`config.mk`:
```
export PLATFORM = ihp-sg13g2
export DESIGN_NAME = decode_pipe
export DESIGN_NICKNAME = d
export VERILOG_FILES = /design/src/rtl/bf8b_decode_pkg.sv /design/src/rtl/decode_out_reg.sv /design/src/rtl/decode_pipe.sv
export SDC_FILE = /design/constraint.sdc
export NUM_CORES = 1
export LEC_CHECK = 0
export BUFFER_PORTS_ARGS = -buffer_cell sg13g2_buf_1
export CAP_MARGIN = 5
export CORE_MARGIN = 24
export CORE_UTILIZATION = 50
export DETAILED_ROUTE_END_ITERATION = 8
export PLACE_DENSITY_LB_ADDON = 0.2
export REMOVE_ABC_BUFFERS = 1
export SYNTH_ARGS = -nofsm -noshare
export SYNTH_HDL_FRONTEND = slang
export SYNTH_SLANG_ARGS = --single-unit
export TNS_END_PERCENT = 50
```
`constraint.sdc`:
```
create_clock -name clk -period 1.15 [get_ports clk]
set_input_delay 0.23 -clock clk [delete_from_list [all_inputs] [get_ports clk]]
set_output_delay 0.23 -clock clk [all_outputs]
set_load 0.05 [all_outputs]
```
`src/rtl/bf8b_decode_pkg.sv`:
```
`default_nettype none
// ---------------------------------------------------------------
// bf8b_decode_pkg : shared types for the bf8b decode pipeline
// Rev 1.0
// ---------------------------------------------------------------
package bf8b_decode_pkg;

  typedef enum logic [1:0] {
    INST_T0 = 2'b00,
    INST_T1 = 2'b01,
    INST_T2 = 2'b10,
    INST_T3 = 2'b11
  } inst_type_t;

  typedef enum logic [0:0] {
    S_OP  = 1'b0,
    S_EXT = 1'b1
  } dec_state_t;

  localparam int TYPE_MSB_OFS = 2;

endpackage
`default_nettype wire

```
`src/rtl/decode_out_reg.sv`:
```
`default_nettype none
// ---------------------------------------------------------------
// decode_out_reg : ready/valid output register for decoded records
// Rev 1.0
// ---------------------------------------------------------------
module decode_out_reg
  import bf8b_decode_pkg::*;
#(
  parameter int ADDR_W = 12
) (
  input  logic              clk,
  input  logic              rst_n,
  input  logic              flush,
  input  logic              load,
  input  logic [1:0]        ld_type,
  input  logic              ld_srcdst,
  input  logic              ld_ext,
  input  logic [ADDR_W-1:0] ld_addr,
  input  logic              out_ready,
  output logic              can_accept,
  output logic              out_valid,
  output logic [1:0]        inst_type,
  output logic              srcdst,
  output logic              ext,
  output logic [ADDR_W-1:0] addr
);

  logic              valid_q, valid_d;
  logic [1:0]        type_q, type_d;
  logic              srcdst_q, srcdst_d;
  logic              ext_q, ext_d;
  logic [ADDR_W-1:0] addr_q, addr_d;

  // Flush suppresses acceptance so no word is consumed in that cycle.
  assign can_accept = !flush && (!valid_q || out_ready);

  always_comb begin
    valid_d  = valid_q;
    type_d   = type_q;
    srcdst_d = srcdst_q;
    ext_d    = ext_q;
    addr_d   = addr_q;
    if (flush) begin
      valid_d = 1'b0;
    end else if (load) begin
      valid_d  = 1'b1;
      type_d   = ld_type;
      srcdst_d = ld_srcdst;
      ext_d    = ld_ext;
      addr_d   = ld_addr;
    end else if (out_ready) begin
      valid_d = 1'b0;
    end
  end

  always_ff @(posedge clk) begin
    if (!rst_n) begin
      valid_q  <= 1'b0;
      type_q   <= INST_T0;
      srcdst_q <= 1'b0;
      ext_q    <= 1'b0;
      addr_q   <= '0;
    end else begin
      valid_q  <= valid_d;
      type_q   <= type_d;
      srcdst_q <= srcdst_d;
      ext_q    <= ext_d;
      addr_q   <= addr_d;
    end
  end

  assign out_valid = valid_q;
  assign inst_type = type_q;
  assign srcdst    = srcdst_q;
  assign ext       = ext_q;
  assign addr      = addr_q;

endmodule
`default_nettype wire

```
`src/rtl/decode_pipe.sv`:
```
`default_nettype none
// ---------------------------------------------------------------
// decode_pipe : handshaked bf8b instruction decoder with two-word
// extended-address form. Option macro: DECODE_PIPE_CNT_EN.
// Rev 1.0
// ---------------------------------------------------------------
module decode_pipe
  import bf8b_decode_pkg::*;
#(
  parameter int INST_W = 8,
  parameter int ADDR_W = 12,
  parameter int CNT_W  = 16
) (
  input  logic              clk,
  input  logic              rst_n,
  input  logic              flush,
  input  logic              in_valid,
  output logic              in_ready,
  input  logic [INST_W-1:0] in_data,
  output logic              out_valid,
  input  logic              out_ready,
  output logic [1:0]        inst_type,
  output logic              srcdst,
  output logic              ext,
  output logic [ADDR_W-1:0] addr,
  output logic [CNT_W-1:0]  inst_count
);

  localparam int EXT_W = 2*INST_W - 4;

  dec_state_t        state_q, state_d;
  logic              hold_srcdst_q, hold_srcdst_d;
  logic [INST_W-5:0] hold_hi_q, hold_hi_d;

  logic              accept;
  inst_type_t        word_type;
  logic              load;
  inst_type_t        ld_type;
  logic              ld_srcdst;
  logic              ld_ext;
  logic [ADDR_W-1:0] ld_addr;
  logic [EXT_W-1:0]  ext_full;

  assign accept    = in_valid && in_ready;
  assign word_type = inst_type_t'(in_data[INST_W-1 -: TYPE_MSB_OFS]);
  assign ext_full  = {hold_hi_q, in_data};

  always_comb begin
    state_d       = state_q;
    hold_srcdst_d = hold_srcdst_q;
    hold_hi_d     = hold_hi_q;
    load          = 1'b0;
    ld_type       = word_type;
    ld_srcdst     = in_data[INST_W-3];
    ld_ext        = 1'b0;
    ld_addr       = '0;
    if (flush) begin
      state_d = S_OP;
    end else if (accept) begin
      if (state_q == S_EXT) begin
        // Second word is pure address payload, never decoded.
        load      = 1'b1;
        ld_type   = INST_T3;
        ld_srcdst = hold_srcdst_q;
        ld_ext    = 1'b1;
        ld_addr   = ADDR_W'(ext_full);
        state_d   = S_OP;
      end else if (word_type == INST_T3 && in_data[INST_W-4]) begin
        hold_srcdst_d = in_data[INST_W-3];
        hold_hi_d     = in_data[INST_W-5:0];
        state_d       = S_EXT;
      end else begin
        load = 1'b1;
        case (word_type)
          INST_T0: begin
            ld_srcdst = 1'b0;
            ld_addr   = ADDR_W'(in_data[INST_W-3:0]);
          end
          INST_T1, INST_T2: ld_addr = ADDR_W'(in_data[INST_W-4:0]);
          default:          ld_addr = '0;
        endcase
      end
    end
  end

  always_ff @(posedge clk) begin
    if (!rst_n) begin
      state_q       <= S_OP;
      hold_srcdst_q <= 1'b0;
      hold_hi_q     <= '0;
    end else begin
      state_q       <= state_d;
      hold_srcdst_q <= hold_srcdst_d;
      hold_hi_q     <= hold_hi_d;
    end
  end

  decode_out_reg #(
    .ADDR_W (ADDR_W)
  ) u_out_reg (
    .clk        (clk),
    .rst_n      (rst_n),
    .flush      (flush),
    .load       (load),
    .ld_type    (ld_type),
    .ld_srcdst  (ld_srcdst),
    .ld_ext     (ld_ext),
    .ld_addr    (ld_addr),
    .out_ready  (out_ready),
    .can_accept (in_ready),
    .out_valid  (out_valid),
    .inst_type  (inst_type),
    .srcdst     (srcdst),
    .ext        (ext),
    .addr       (addr)
  );

`ifdef DECODE_PIPE_CNT_EN
  logic [CNT_W-1:0] cnt_q, cnt_d;

  always_comb begin
    cnt_d = cnt_q;
    if (!flush && out_valid && out_ready) cnt_d = cnt_q + CNT_W'(1);
  end

  always_ff @(posedge clk) begin
    if (!rst_n) cnt_q <= '0;
    else        cnt_q <= cnt_d;
  end

  assign inst_count = cnt_q;
`else
  assign inst_count = '0;
`endif

endmodule
`default_nettype wire
```
# After elaboration in Yosys (flattened, before gate mapping)
# Cells that the tools add are included.
[classes]
addsub = 0
multipliers = 0
div = 0
n_lt_le_gt_ge = 0
n_eq_ne = 3
shift = 0
muxes = 20
bitwise_logic = 3
n_reduce_logical = 12
[ops]
columns = ["cell", "count"]
rows = [
  ["two-way mux 12 bit", 2],
  ["two-way mux 1 bit", 14],
  ["one-hot mux 6 bit (2 select lines)", 1],
  ["two-way mux 6 bit", 1],
  ["equality test 2 bit, second input constant", 2],
  ["two-way mux 2 bit", 2],
  ["AND reduction 4 bit", 1],
  ["OR reduction 2 bit", 2],
  ["logical AND 1 bit", 3],
  ["inverter 1 bit", 3],
  ["equality test 2 x 1 -> 1 bit, second input constant", 1],
  ["logical NOT 1 bit", 2],
  ["logical NOT 2 bit", 1],
  ["AND reduction 2 bit", 1],
  ["nonzero test 2 bit", 1],
  ["logical OR 1 bit", 1],
]
[word_totals]
ff_bits = 23
latch_bits = 0
mem_bits_rw = 0
rom_bits = 0
input_bits = 13
output_inout_bits = 34
elab_cells = 46
memories = 0

# Longest topological paths before layout
# Gate-level depths: netlist of the first run.
[logic_depth]
word_depth = 7
mapped_depth = 6
depth_no_buf = 4

# Hierarchy
# A second synthesis of the first run with hierarchy kept.
[hier_totals]
hier_cells = 151
hier_area_um2 = 2525.6
[by_module_without_submodules]
columns = ["module", "n_inst", "cells_each", "area_per_inst_um2", "seq_area_each_um2"]
rows = [
  ["decode_out_reg", 1, 77, 1580.3, 832.8],
  ["decode_pipe", 1, 74, 945.3, 293.9],
]

# Worst setup path after synthesis of the first run
# OpenSTA, ideal clock, no wires.
[synth_path]
path_kind = "register to output"
from = "reg u_out_reg.valid_q, in the netlist u_out_reg.out_valid"
to = "out in_ready"
t_arrival_ns = 0.764
required_ns = 0.920
path_slack_ns = 0.156
path_stages_with_launch = 3
path_buffers = 0
cell_sequence = "dfrbpq_1 > nor2b_1 > nor2_1"
[synth_between]
elab_chain_len = 3
[synth_lines]
columns = ["element", "line_no", "source"]
rows = [
  ["from (decl)", "decode_out_reg.sv:28", "logic valid_q, valid_d;"],
  ["from (signal assigned)", "decode_out_reg.sv:64", "valid_q <= valid_d;"],
  ["logical NOT 1 bit", "decode_out_reg.sv:35", "assign can_accept = !flush && (!valid_q || out_ready);"],
  ["logical OR 1 bit", "decode_out_reg.sv:35", ""],
  ["logical AND 1 bit", "decode_out_reg.sv:35", ""],
  ["to (decl)", "decode_pipe.sv:18", "output logic in_ready,"],
]
# Every way passes these cells.

# Final worst setup path of the first run
# Same ends and word-level chain as after synthesis.

==> results of run 1 <==
path summary, 6_finish.rpt:
check	start	to	slack, ns
worst max-delay path	u_out_reg.out_valid$_SDFFE_PP0P_	in_ready	0.09
worst min register to register	u_out_reg.addr[10]$_SDFFE_PN0P_	u_out_reg.addr[10]$_SDFFE_PN0P_	0.31
worst max register to register	u_out_reg.out_valid$_SDFFE_PP0P_	u_out_reg.ext$_SDFFE_PN0P_	0.13
worst min-delay path	in_data[1]	hold_hi_q[1]$_SDFFE_PN0P_	0.21
cell usage in the layout (no fill, tap or decap), drive strengths merged, types with 2 or more instances in the layout:
cell	n
buf	45
dfrbpq	23
tiehi	23
nand2b	21
a21oi	19
nand2	18
tielo	16
nor2	8
inv	5
nor3	5
o21ai	4
nor2b	3
a221oi	2
cells by family after synthesis:
logic type	after synthesis
buffers and inverters	25
AND/OR/NAND/NOR	58
other	2
flip-flops	23
AO/OA/AOI/OAI	25
power groups by stage:
stage	clock network [mW]	logic [mW]	registers (mW)
6_report	0.252	0.177	1.10
4_1_cts	0.260	0.171	1.10
3_3_place_gp	0	0.169	1.12
3_5_place_dp	0	0.171	1.12
2_1_floorplan	0	0.105	1.14
5_1_grt	0.289	0.191	1.10
area by class of cell:
class	instances	area, µm²
Timing Repair Buffer	40	296
Inverter	4	21.8
Fill cell	224	1370
Clock inverter	1	5.44
Clock buffer	5	45.4
Tie cell	39	283
Multi-Input combinational cell	83	744
Sequential cell	23	1130
tightest hold or removal path, cell delays in order:
cell	delay, ns
sg13g2_buf_1	0.06
sg13g2_nand2_1	0.03
sg13g2_a21oi_1	0.05
registers in the layout, summed over array words and instances (netlist names):
name	count
hold_hi_q	4
hold_srcdst_q	1
state_q	1
u_out_reg.addr	12
u_out_reg.ext	1
u_out_reg.inst_type	2
u_out_reg.out_valid	1
u_out_reg.srcdst	1
stage by stage:
| stage | std cells | setup WS [ns] | setup TNS, ns | util [%] | area [µm²] |
|---|---|---|---|---|---|
| after floorplan | 149 | -0.0789 | -0.773 | - | 2170 |
| after global placement | 189 | 0.0676 | 0 | 63.4 | 2470 |
| after detailed placement | 189 | 0.0115 | 0 | 63.4 | 2470 |
| after CTS | 195 | 0.0107 | 0 | 64.7 | 2520 |
| after global routing | 195 | 0.0275 | 0 | 64.8 | 2520 |
| final | 195 | 0.0903 | 0 | 64.8 | 2520 |
synthesized netlist by cell type:
| cell type | count | share of area (%) |
|---|---|---|
| sg13g2_a221oi_1 | 2 | 1.4 |
| sg13g2_o21ai_1 | 4 | 1.7 |
| sg13g2_nor2b_1 | 2 | 0.87 |
| sg13g2_nand2_1 | 18 | 6.3 |
| sg13g2_inv_1 | 4 | 1.0 |
| sg13g2_nand2b_2 | 1 | 0.70 |
| sg13g2_nand2b_1 | 20 | 8.7 |
| sg13g2_nor3_1 | 4 | 1.7 |
| sg13g2_and2_1 | 1 | 0.44 |
| sg13g2_buf_4 | 1 | 0.70 |
| sg13g2_buf_8 | 1 | 1.1 |
| sg13g2_nor2_1 | 8 | 2.8 |
| sg13g2_dfrbpq_1 | 23 | 54 |
| sg13g2_tielo | 1 | 0.35 |
| sg13g2_buf_2 | 1 | 0.44 |
| sg13g2_tiehi | 1 | 0.35 |
| sg13g2_nor2b_2 | 1 | 0.61 |
| sg13g2_nand3_1 | 1 | 0.44 |
| sg13g2_a21oi_1 | 19 | 8.3 |
| sg13g2_nor3_2 | 1 | 0.78 |
| sg13g2_buf_1 | 18 | 6.3 |
| sg13g2_and4_2 | 1 | 0.78 |
per-layer routing:
layer   vias to the layer above  track usage, %  routed length [µm]
Metal4                        0               0                  49
Metal2                      413            10.4                1990
Metal5                        -               0                   0
Metal1                      516               -                   -
Metal3                       18            8.46                2030
repair_timing:
item                                    CTS  global route
hold buffers                              0             0
gates resized for setup                   0             2
endpoints found under the setup margin    0             1
setup buffers                             0             0
==> impl_summary.log, run 1 <==
[metrics] result of the run: finished clean
[metrics] drt first-iter violations: 69
[metrics] xor and xnor area share after synthesis: 0%
[metrics] endpoint required time on the critical path: 0.92 ns
[metrics] cell count along the critical path: 3
[metrics] leakage dissipation: about 90 nW
[metrics] post-detailed-routing wire length: around 4000 µm
[metrics] share of total power in sequential cells: between 70% and 80%
[metrics] diodes inserted: 0
[metrics] clock insertion delay at the later pin of the skew report: approximately 0.20 ns
[metrics] switching share of power: roughly a fifth
[metrics] Hold Vio Cnt, Final: 0
[metrics] sequential-to-total area share from yosys stat: around 54%
[metrics] number of buffers on the longest clock path: 2
[metrics] I/O pins: 47
[metrics] Worst path max stage delay: about 0.25 ns
[metrics] register bit count reported by yosys: 23
[metrics] areal power density over the cells: approximately 610 nW/µm²
[metrics] Max VDD drop: 11.3 mV
[metrics] number of buffer cells added on primary ports: 30
[metrics] Slew Limit Fails: 0
[metrics] sum of internal, switching and leakage power: 1.53 mW
[metrics] max-fanout violation count: 0
[metrics] Crit-path slowest cell: sg13g2_dfrbpq_1
[metrics] Max FO, Critical Path: 5
[metrics] total number of clock tree sinks: 23
[metrics] final hold slack: approximately 0.21 ns
[metrics] part of the total power dissipated in combinational logic: roughly 12%
[metrics] global-route wire length before repair: around 6300 µm
[metrics] initial standard-cell utilization of the core: between 50 and 60%
[metrics] mux cell area share after synthesis: 0%
[metrics] Int Pwr: between 1 and 1.5 mW
[metrics] overall die width: around 110 µm
[metrics] unrepaired setup endpoints after global routing: no
[metrics] maximum level of the CTS H-tree: 2
[metrics] cell count of the worst reg-to-reg path: 4
[metrics] CP cell instances: nor2b_2, nor2_1, buf_2
[metrics] TritonCTS clock tree: built
[metrics] router iterations before antenna repair: 4
[metrics] category of the worst setup path launch point: flip-flop
[metrics] Worst Clk Skew: a little under 0.01 ns
[metrics] Crit path arrival time: 0.83 ns
[metrics] average routed wire per standard cell: 20.9 µm
[metrics] all-layer global routing usage: under 10%
[metrics] tapcell count: 0
[metrics] transition time at the pin with the least slew margin: 0.329 ns
[metrics] time the worst path needs with I/O delays and setup: between 1 and 1.5 ns
[metrics] largest net degree at the start of global routing: 9
[metrics] vias per inst: just under 5
[metrics] cell count of the worst hold path: 3
[metrics] total core area: slightly below 4000 µm²
[metrics] Compound-Gate Fraction of Synth Area: between 10 and 15%
[metrics] Worst Setup Path Type: flip-flop to output pin
[metrics] Residual DRC: 0
[metrics] buffers plus inverters on the worst setup path: 1
[metrics] number of library cell types mapped by synthesis: 22
[metrics] endpoint type of the worst setup path: output pin
[metrics] Max-Slew Margin vs Limit: between 80% and 90%
[metrics] portion of the clock cycle consumed by the worst path in the final layout: between 90% and 100%
[metrics] Fmax: 0.944 GHz
[metrics] share of final-layout standard cells stronger than drive strength 1: approximately 6.7%
[metrics] share of synthesized cell area in and, or, nand and nor gates: 24.1%
[metrics] final HPWL from detailed placement: about 3400 µm
[metrics] number of warnings issued by yosys: 1
[metrics] Post-Synthesis Cell Area: about 2100 µm²
[metrics] die area: 12,700 µm²
[metrics] y dimension of the die: between 100 and 150 µm
[metrics] row count: 16
[metrics] area delta synth->final: 21.2%
[metrics] Via Count: 947
[metrics] number of buffers added by the clock tree synthesis step: 5
[metrics] routability congestion estimate from global placement: 0.566
[metrics] fin nets: 209
[metrics] final setup vio count: 0
[metrics] max-capacitance violation count: 0
[metrics] Mapped Cells: between 100 and 150
[metrics] register clock-pin slew on the reported worst setup and hold paths: roughly 0.07 ns
[metrics] Net Sw Power: 303 µW
[metrics] kind of cell with the highest combined delay on the critical path: flip-flops
[metrics] Hold WC Path Type: input port to flip-flop
[metrics] residual antenna-violating net count after detailed routing: 0
[metrics] share of power burned in the clock network: approximately 17%
[metrics] mean cell area of the mapped netlist: about 16 µm²
[metrics] combinational family with the most area after synthesis: simple AND/OR/NAND/NOR gates
[metrics] cell at the root of the clock tree: sg13g2_buf_2
[metrics] final global-route overflow total: 0
[metrics] number of global-route vias before repair: ~980
[metrics] number of antenna violations at the first check in global routing: 0
Power figures use the tool's default switching activity.
==> inputs of run 2 (changes only) <==
Settings changed: ABC_AREA from default to 1, CORE_UTILIZATION 50 to 49.
==> impl_summary.log, run 2 <==
[metrics] time the worst path needs with I/O delays and setup: 1.04 ns
[metrics] diodes inserted: 0
[metrics] sequential-to-total area share from yosys stat: about 56%
[metrics] areal power density over the cells: roughly 620 nW/µm²
[metrics] number of warnings issued by yosys: 1
[metrics] final global-route overflow total: 0
[metrics] result of the run: finished clean
[metrics] total core area: just under 4000 µm²
[metrics] Metal3 wirelength from detailed routing: around 1800 µm
[metrics] router iterations before antenna repair: 4
[metrics] area share of the leading cell type in the synthesized netlist: between 50% and 60%
[metrics] Worst Clk Skew: ~0.0084 ns
[metrics] fin nets: just over 200
[metrics] top cells by area, synth: sg13g2_dfrbpq_1, sg13g2_nor2_1, sg13g2_buf_1
[metrics] Crit-path slowest cell: sg13g2_dfrbpq_1
[metrics] overall die width: around 110 µm
[metrics] row count: 16
[metrics] number of buffer cells added on primary ports: 30
[metrics] I/O pins: 47
[metrics] average routed wire per standard cell: roughly 21 µm
[metrics] number of buffers added by the clock tree synthesis step: 5
[metrics] mean cell area of the mapped netlist: around 16 µm²
[metrics] drt first-iter violations: 52
[metrics] die area: 12,500 µm²
[metrics] routability congestion estimate from global placement: ~0.55
[metrics] Hold Vio Cnt, Final: 0
[metrics] Post-CTS Resized: 0
[metrics] Worst Setup Path Type: flip-flop to flip-flop
[metrics] least setup slack across all paths after layout: 0.108 ns
[metrics] Crit path arrival time: between 1 and 1.5 ns
[metrics] highest-count cells in the layout ignoring fill and taps: sg13g2_buf_1, sg13g2_dfrbpq_1, sg13g2_tiehi
[metrics] Commonest cells post-synth: sg13g2_dfrbpq_1, sg13g2_nor2_1, sg13g2_buf_1, sg13g2_inv_1
[metrics] CP cell instances: inv_1, nor2_1, nor3_2, nand2_1, buf_4, o21ai_1, a21oi_1
[metrics] most common cell after layout, fill and taps aside: sg13g2_buf_1
[metrics] vias per inst: 4.86
[metrics] clock insertion delay at the later pin of the skew report: ~0.20 ns
[metrics] max-fanout violation count: 0
[metrics] endpoint required time on the critical path: between 1 and 1.5 ns
[metrics] portion of the clock cycle consumed by the worst path in the final layout: slightly above 90%
[metrics] register bit count reported by yosys: 23
[metrics] kind of cell with the highest combined delay on the critical path: simple AND/OR/NAND/NOR gates
[metrics] Residual DRC: 0
[metrics] final setup vio count: 0
[metrics] leakage dissipation: approximately 93 nW
[metrics] placement-stage worst setup slack: 0.0620 ns
[metrics] unrepaired setup endpoints after global routing: no
[metrics] beginning of the worst hold path: in_data[5]
[metrics] share of final-layout standard cells stronger than drive strength 1: around 6.8%
[metrics] number of antenna violations at the first check in global routing: 0
[metrics] initial standard-cell utilization of the core: around 52%
[metrics] number of library cell types mapped by synthesis: 20
[metrics] setup TNS: 0 ns
[metrics] library cell occupying the most area in the post-synthesis netlist: sg13g2_dfrbpq_1
[metrics] number of global-route vias before repair: 923
[metrics] Worst Setup SP: u_out_reg.out_valid$_SDFFE_PP0P_
[metrics] max-capacitance violation count: 0
[metrics] total number of clock tree sinks: 23
[metrics] Via Count: 929
[metrics] Main synth FF type: sg13g2_dfrbpq_1
[metrics] Hold WC Path Type: input port to flip-flop
[metrics] tapcell count: 0
[metrics] Fmax: approximately 0.96 GHz
[metrics] endpoint type of the worst setup path: flip-flop
[metrics] residual antenna-violating net count after detailed routing: 0
[metrics] Slew Limit Fails: 0
[metrics] Worst path max stage delay: ~0.21 ns
[metrics] post-detailed-routing wire length: between 4000 and 5000 µm
[metrics] number of buffers on the longest clock path: 2
[metrics] Max FO, Critical Path: 8
[metrics] Setup Buffers After CTS: 0
[metrics] final HPWL from detailed placement: about 3500 µm
[metrics] largest net degree at the start of global routing: 9
[metrics] Post-Synthesis Cell Area: ~2000 µm²
[metrics] cell with the most instances after synthesis: sg13g2_dfrbpq_1
[metrics] Metal4 wire length: 130 µm
[metrics] category of the worst setup path launch point: flip-flop
[metrics] startpoint of the most critical register-to-register path: u_out_reg.out_valid$_SDFFE_PP0P_
[metrics] cell at the root of the clock tree: sg13g2_buf_2
[metrics] total area of sequential cells: ~1100 µm²
[metrics] global-route wire length before repair: between 6000 and 7000 µm
[metrics] buffers plus inverters on the worst setup path: 2
[metrics] TritonCTS clock tree: built
[metrics] area delta synth->final: 22.4%
[metrics] maximum level of the CTS H-tree: 2
[metrics] Fill cells: approximately 210
[metrics] Max-Slew Margin vs Limit: approximately 90%
[metrics] Mapped Cells: 128
[metrics] footprint of the multi-input gates: approximately 620 µm²
[metrics] number of flip-flops under the largest register name: 12
[metrics] y dimension of the die: 112 µm
[metrics] detailed-routing wirelength on Metal2: around 2100 µm
[metrics] Max VDD drop: approximately 12 mV
[metrics] CTS hold repair buffers: 0
[metrics] transition time at the pin with the least slew margin: 0.229 ns
[metrics] all-layer global routing usage: between 4 and 5%
[metrics] register clock-pin slew on the reported worst setup and hold paths: ~0.07 ns
==> run 2: changes by cell type in the layout (fill, tap and decap cells not counted), moves of 2 or more <==
cell,previous run,this run
sg13g2_inv_1,5,13
sg13g2_a221oi_1,2,0
sg13g2_a22oi_1,0,10
sg13g2_buf_1,37,39
sg13g2_nand2_1,18,8
sg13g2_nor2_1,8,21
sg13g2_o21ai_1,4,8
sg13g2_a21oi_1,19,10
sg13g2_nand2b_1,20,0
sg13g2_buf_2,8,5
sg13g2_nand2_2,0,2
sg13g2_nor2_2,0,2
sg13g2_nand3_1,1,3
==> run 2: final timing paths <==
path	cells past startpoint	slack (ns)	endpoint
worst max-delay path	7	0.11	hold_hi_q[3]$_SDFFE_PN0P_
worst min-delay path	3	0.24	u_out_reg.addr[5]$_SDFFE_PN0P_
worst max register to register	7	0.11	hold_hi_q[3]$_SDFFE_PN0P_
worst min register to register	2	0.30	hold_hi_q[0]$_SDFFE_PN0P_
==> run 2: metrics by stage <==
stage          power, mW  cells  instance area, µm²  hold WS [ns]  util, %
6_report            1.53    191                2450         0.237     63.5
5_1_grt             1.59    191                2450         0.219     63.5
4_1_cts             1.54    191                2450         0.223     63.5
3_5_place_dp        1.30    185                2400         0.282     62.2
3_3_place_gp        1.29    185                2400         0.277     62.2
2_1_floorplan       1.25    145                2100         0.265        -
==> run 2: area by class of cell <==
cell class	count	area share, %
clock buffer	5	1.85
clock inverter	1	0.222
inverter	13	2.96
multi-input combinational	70	25.4
sequential	23	45.9
tie	39	11.5
timing repair buffer	40	12.1
==> run 2: metal layers <==
layer	up-vias	part of all wire, %	global-route usage, %
Metal1	506	-	-
Metal3	25	45	7.60
Metal5	-	0	0
Metal4	0	3.2	0
Metal2	398	52	11.6
==> run 2: cells by family after synthesis <==
logic type      share of synthesized area (%)
compound gates                           13.6
buf+inv                                  12.0
flops                                    56.2
other cells                             0.724
simple gates                             17.5
==> run 2: power by group <==
part           switching, mW  internal, mW  total [mW]
Clock                  0.159        0.0896       0.249
Combinational          0.142        0.0323       0.175
Sequential           0.00628          1.10        1.10
==> run 2: worst min-delay path, cell delays in order <==
cell and delay [ns]:
sg13g2_buf_1 0.07, sg13g2_nand3b_1 0.05, sg13g2_a21oi_1 0.05
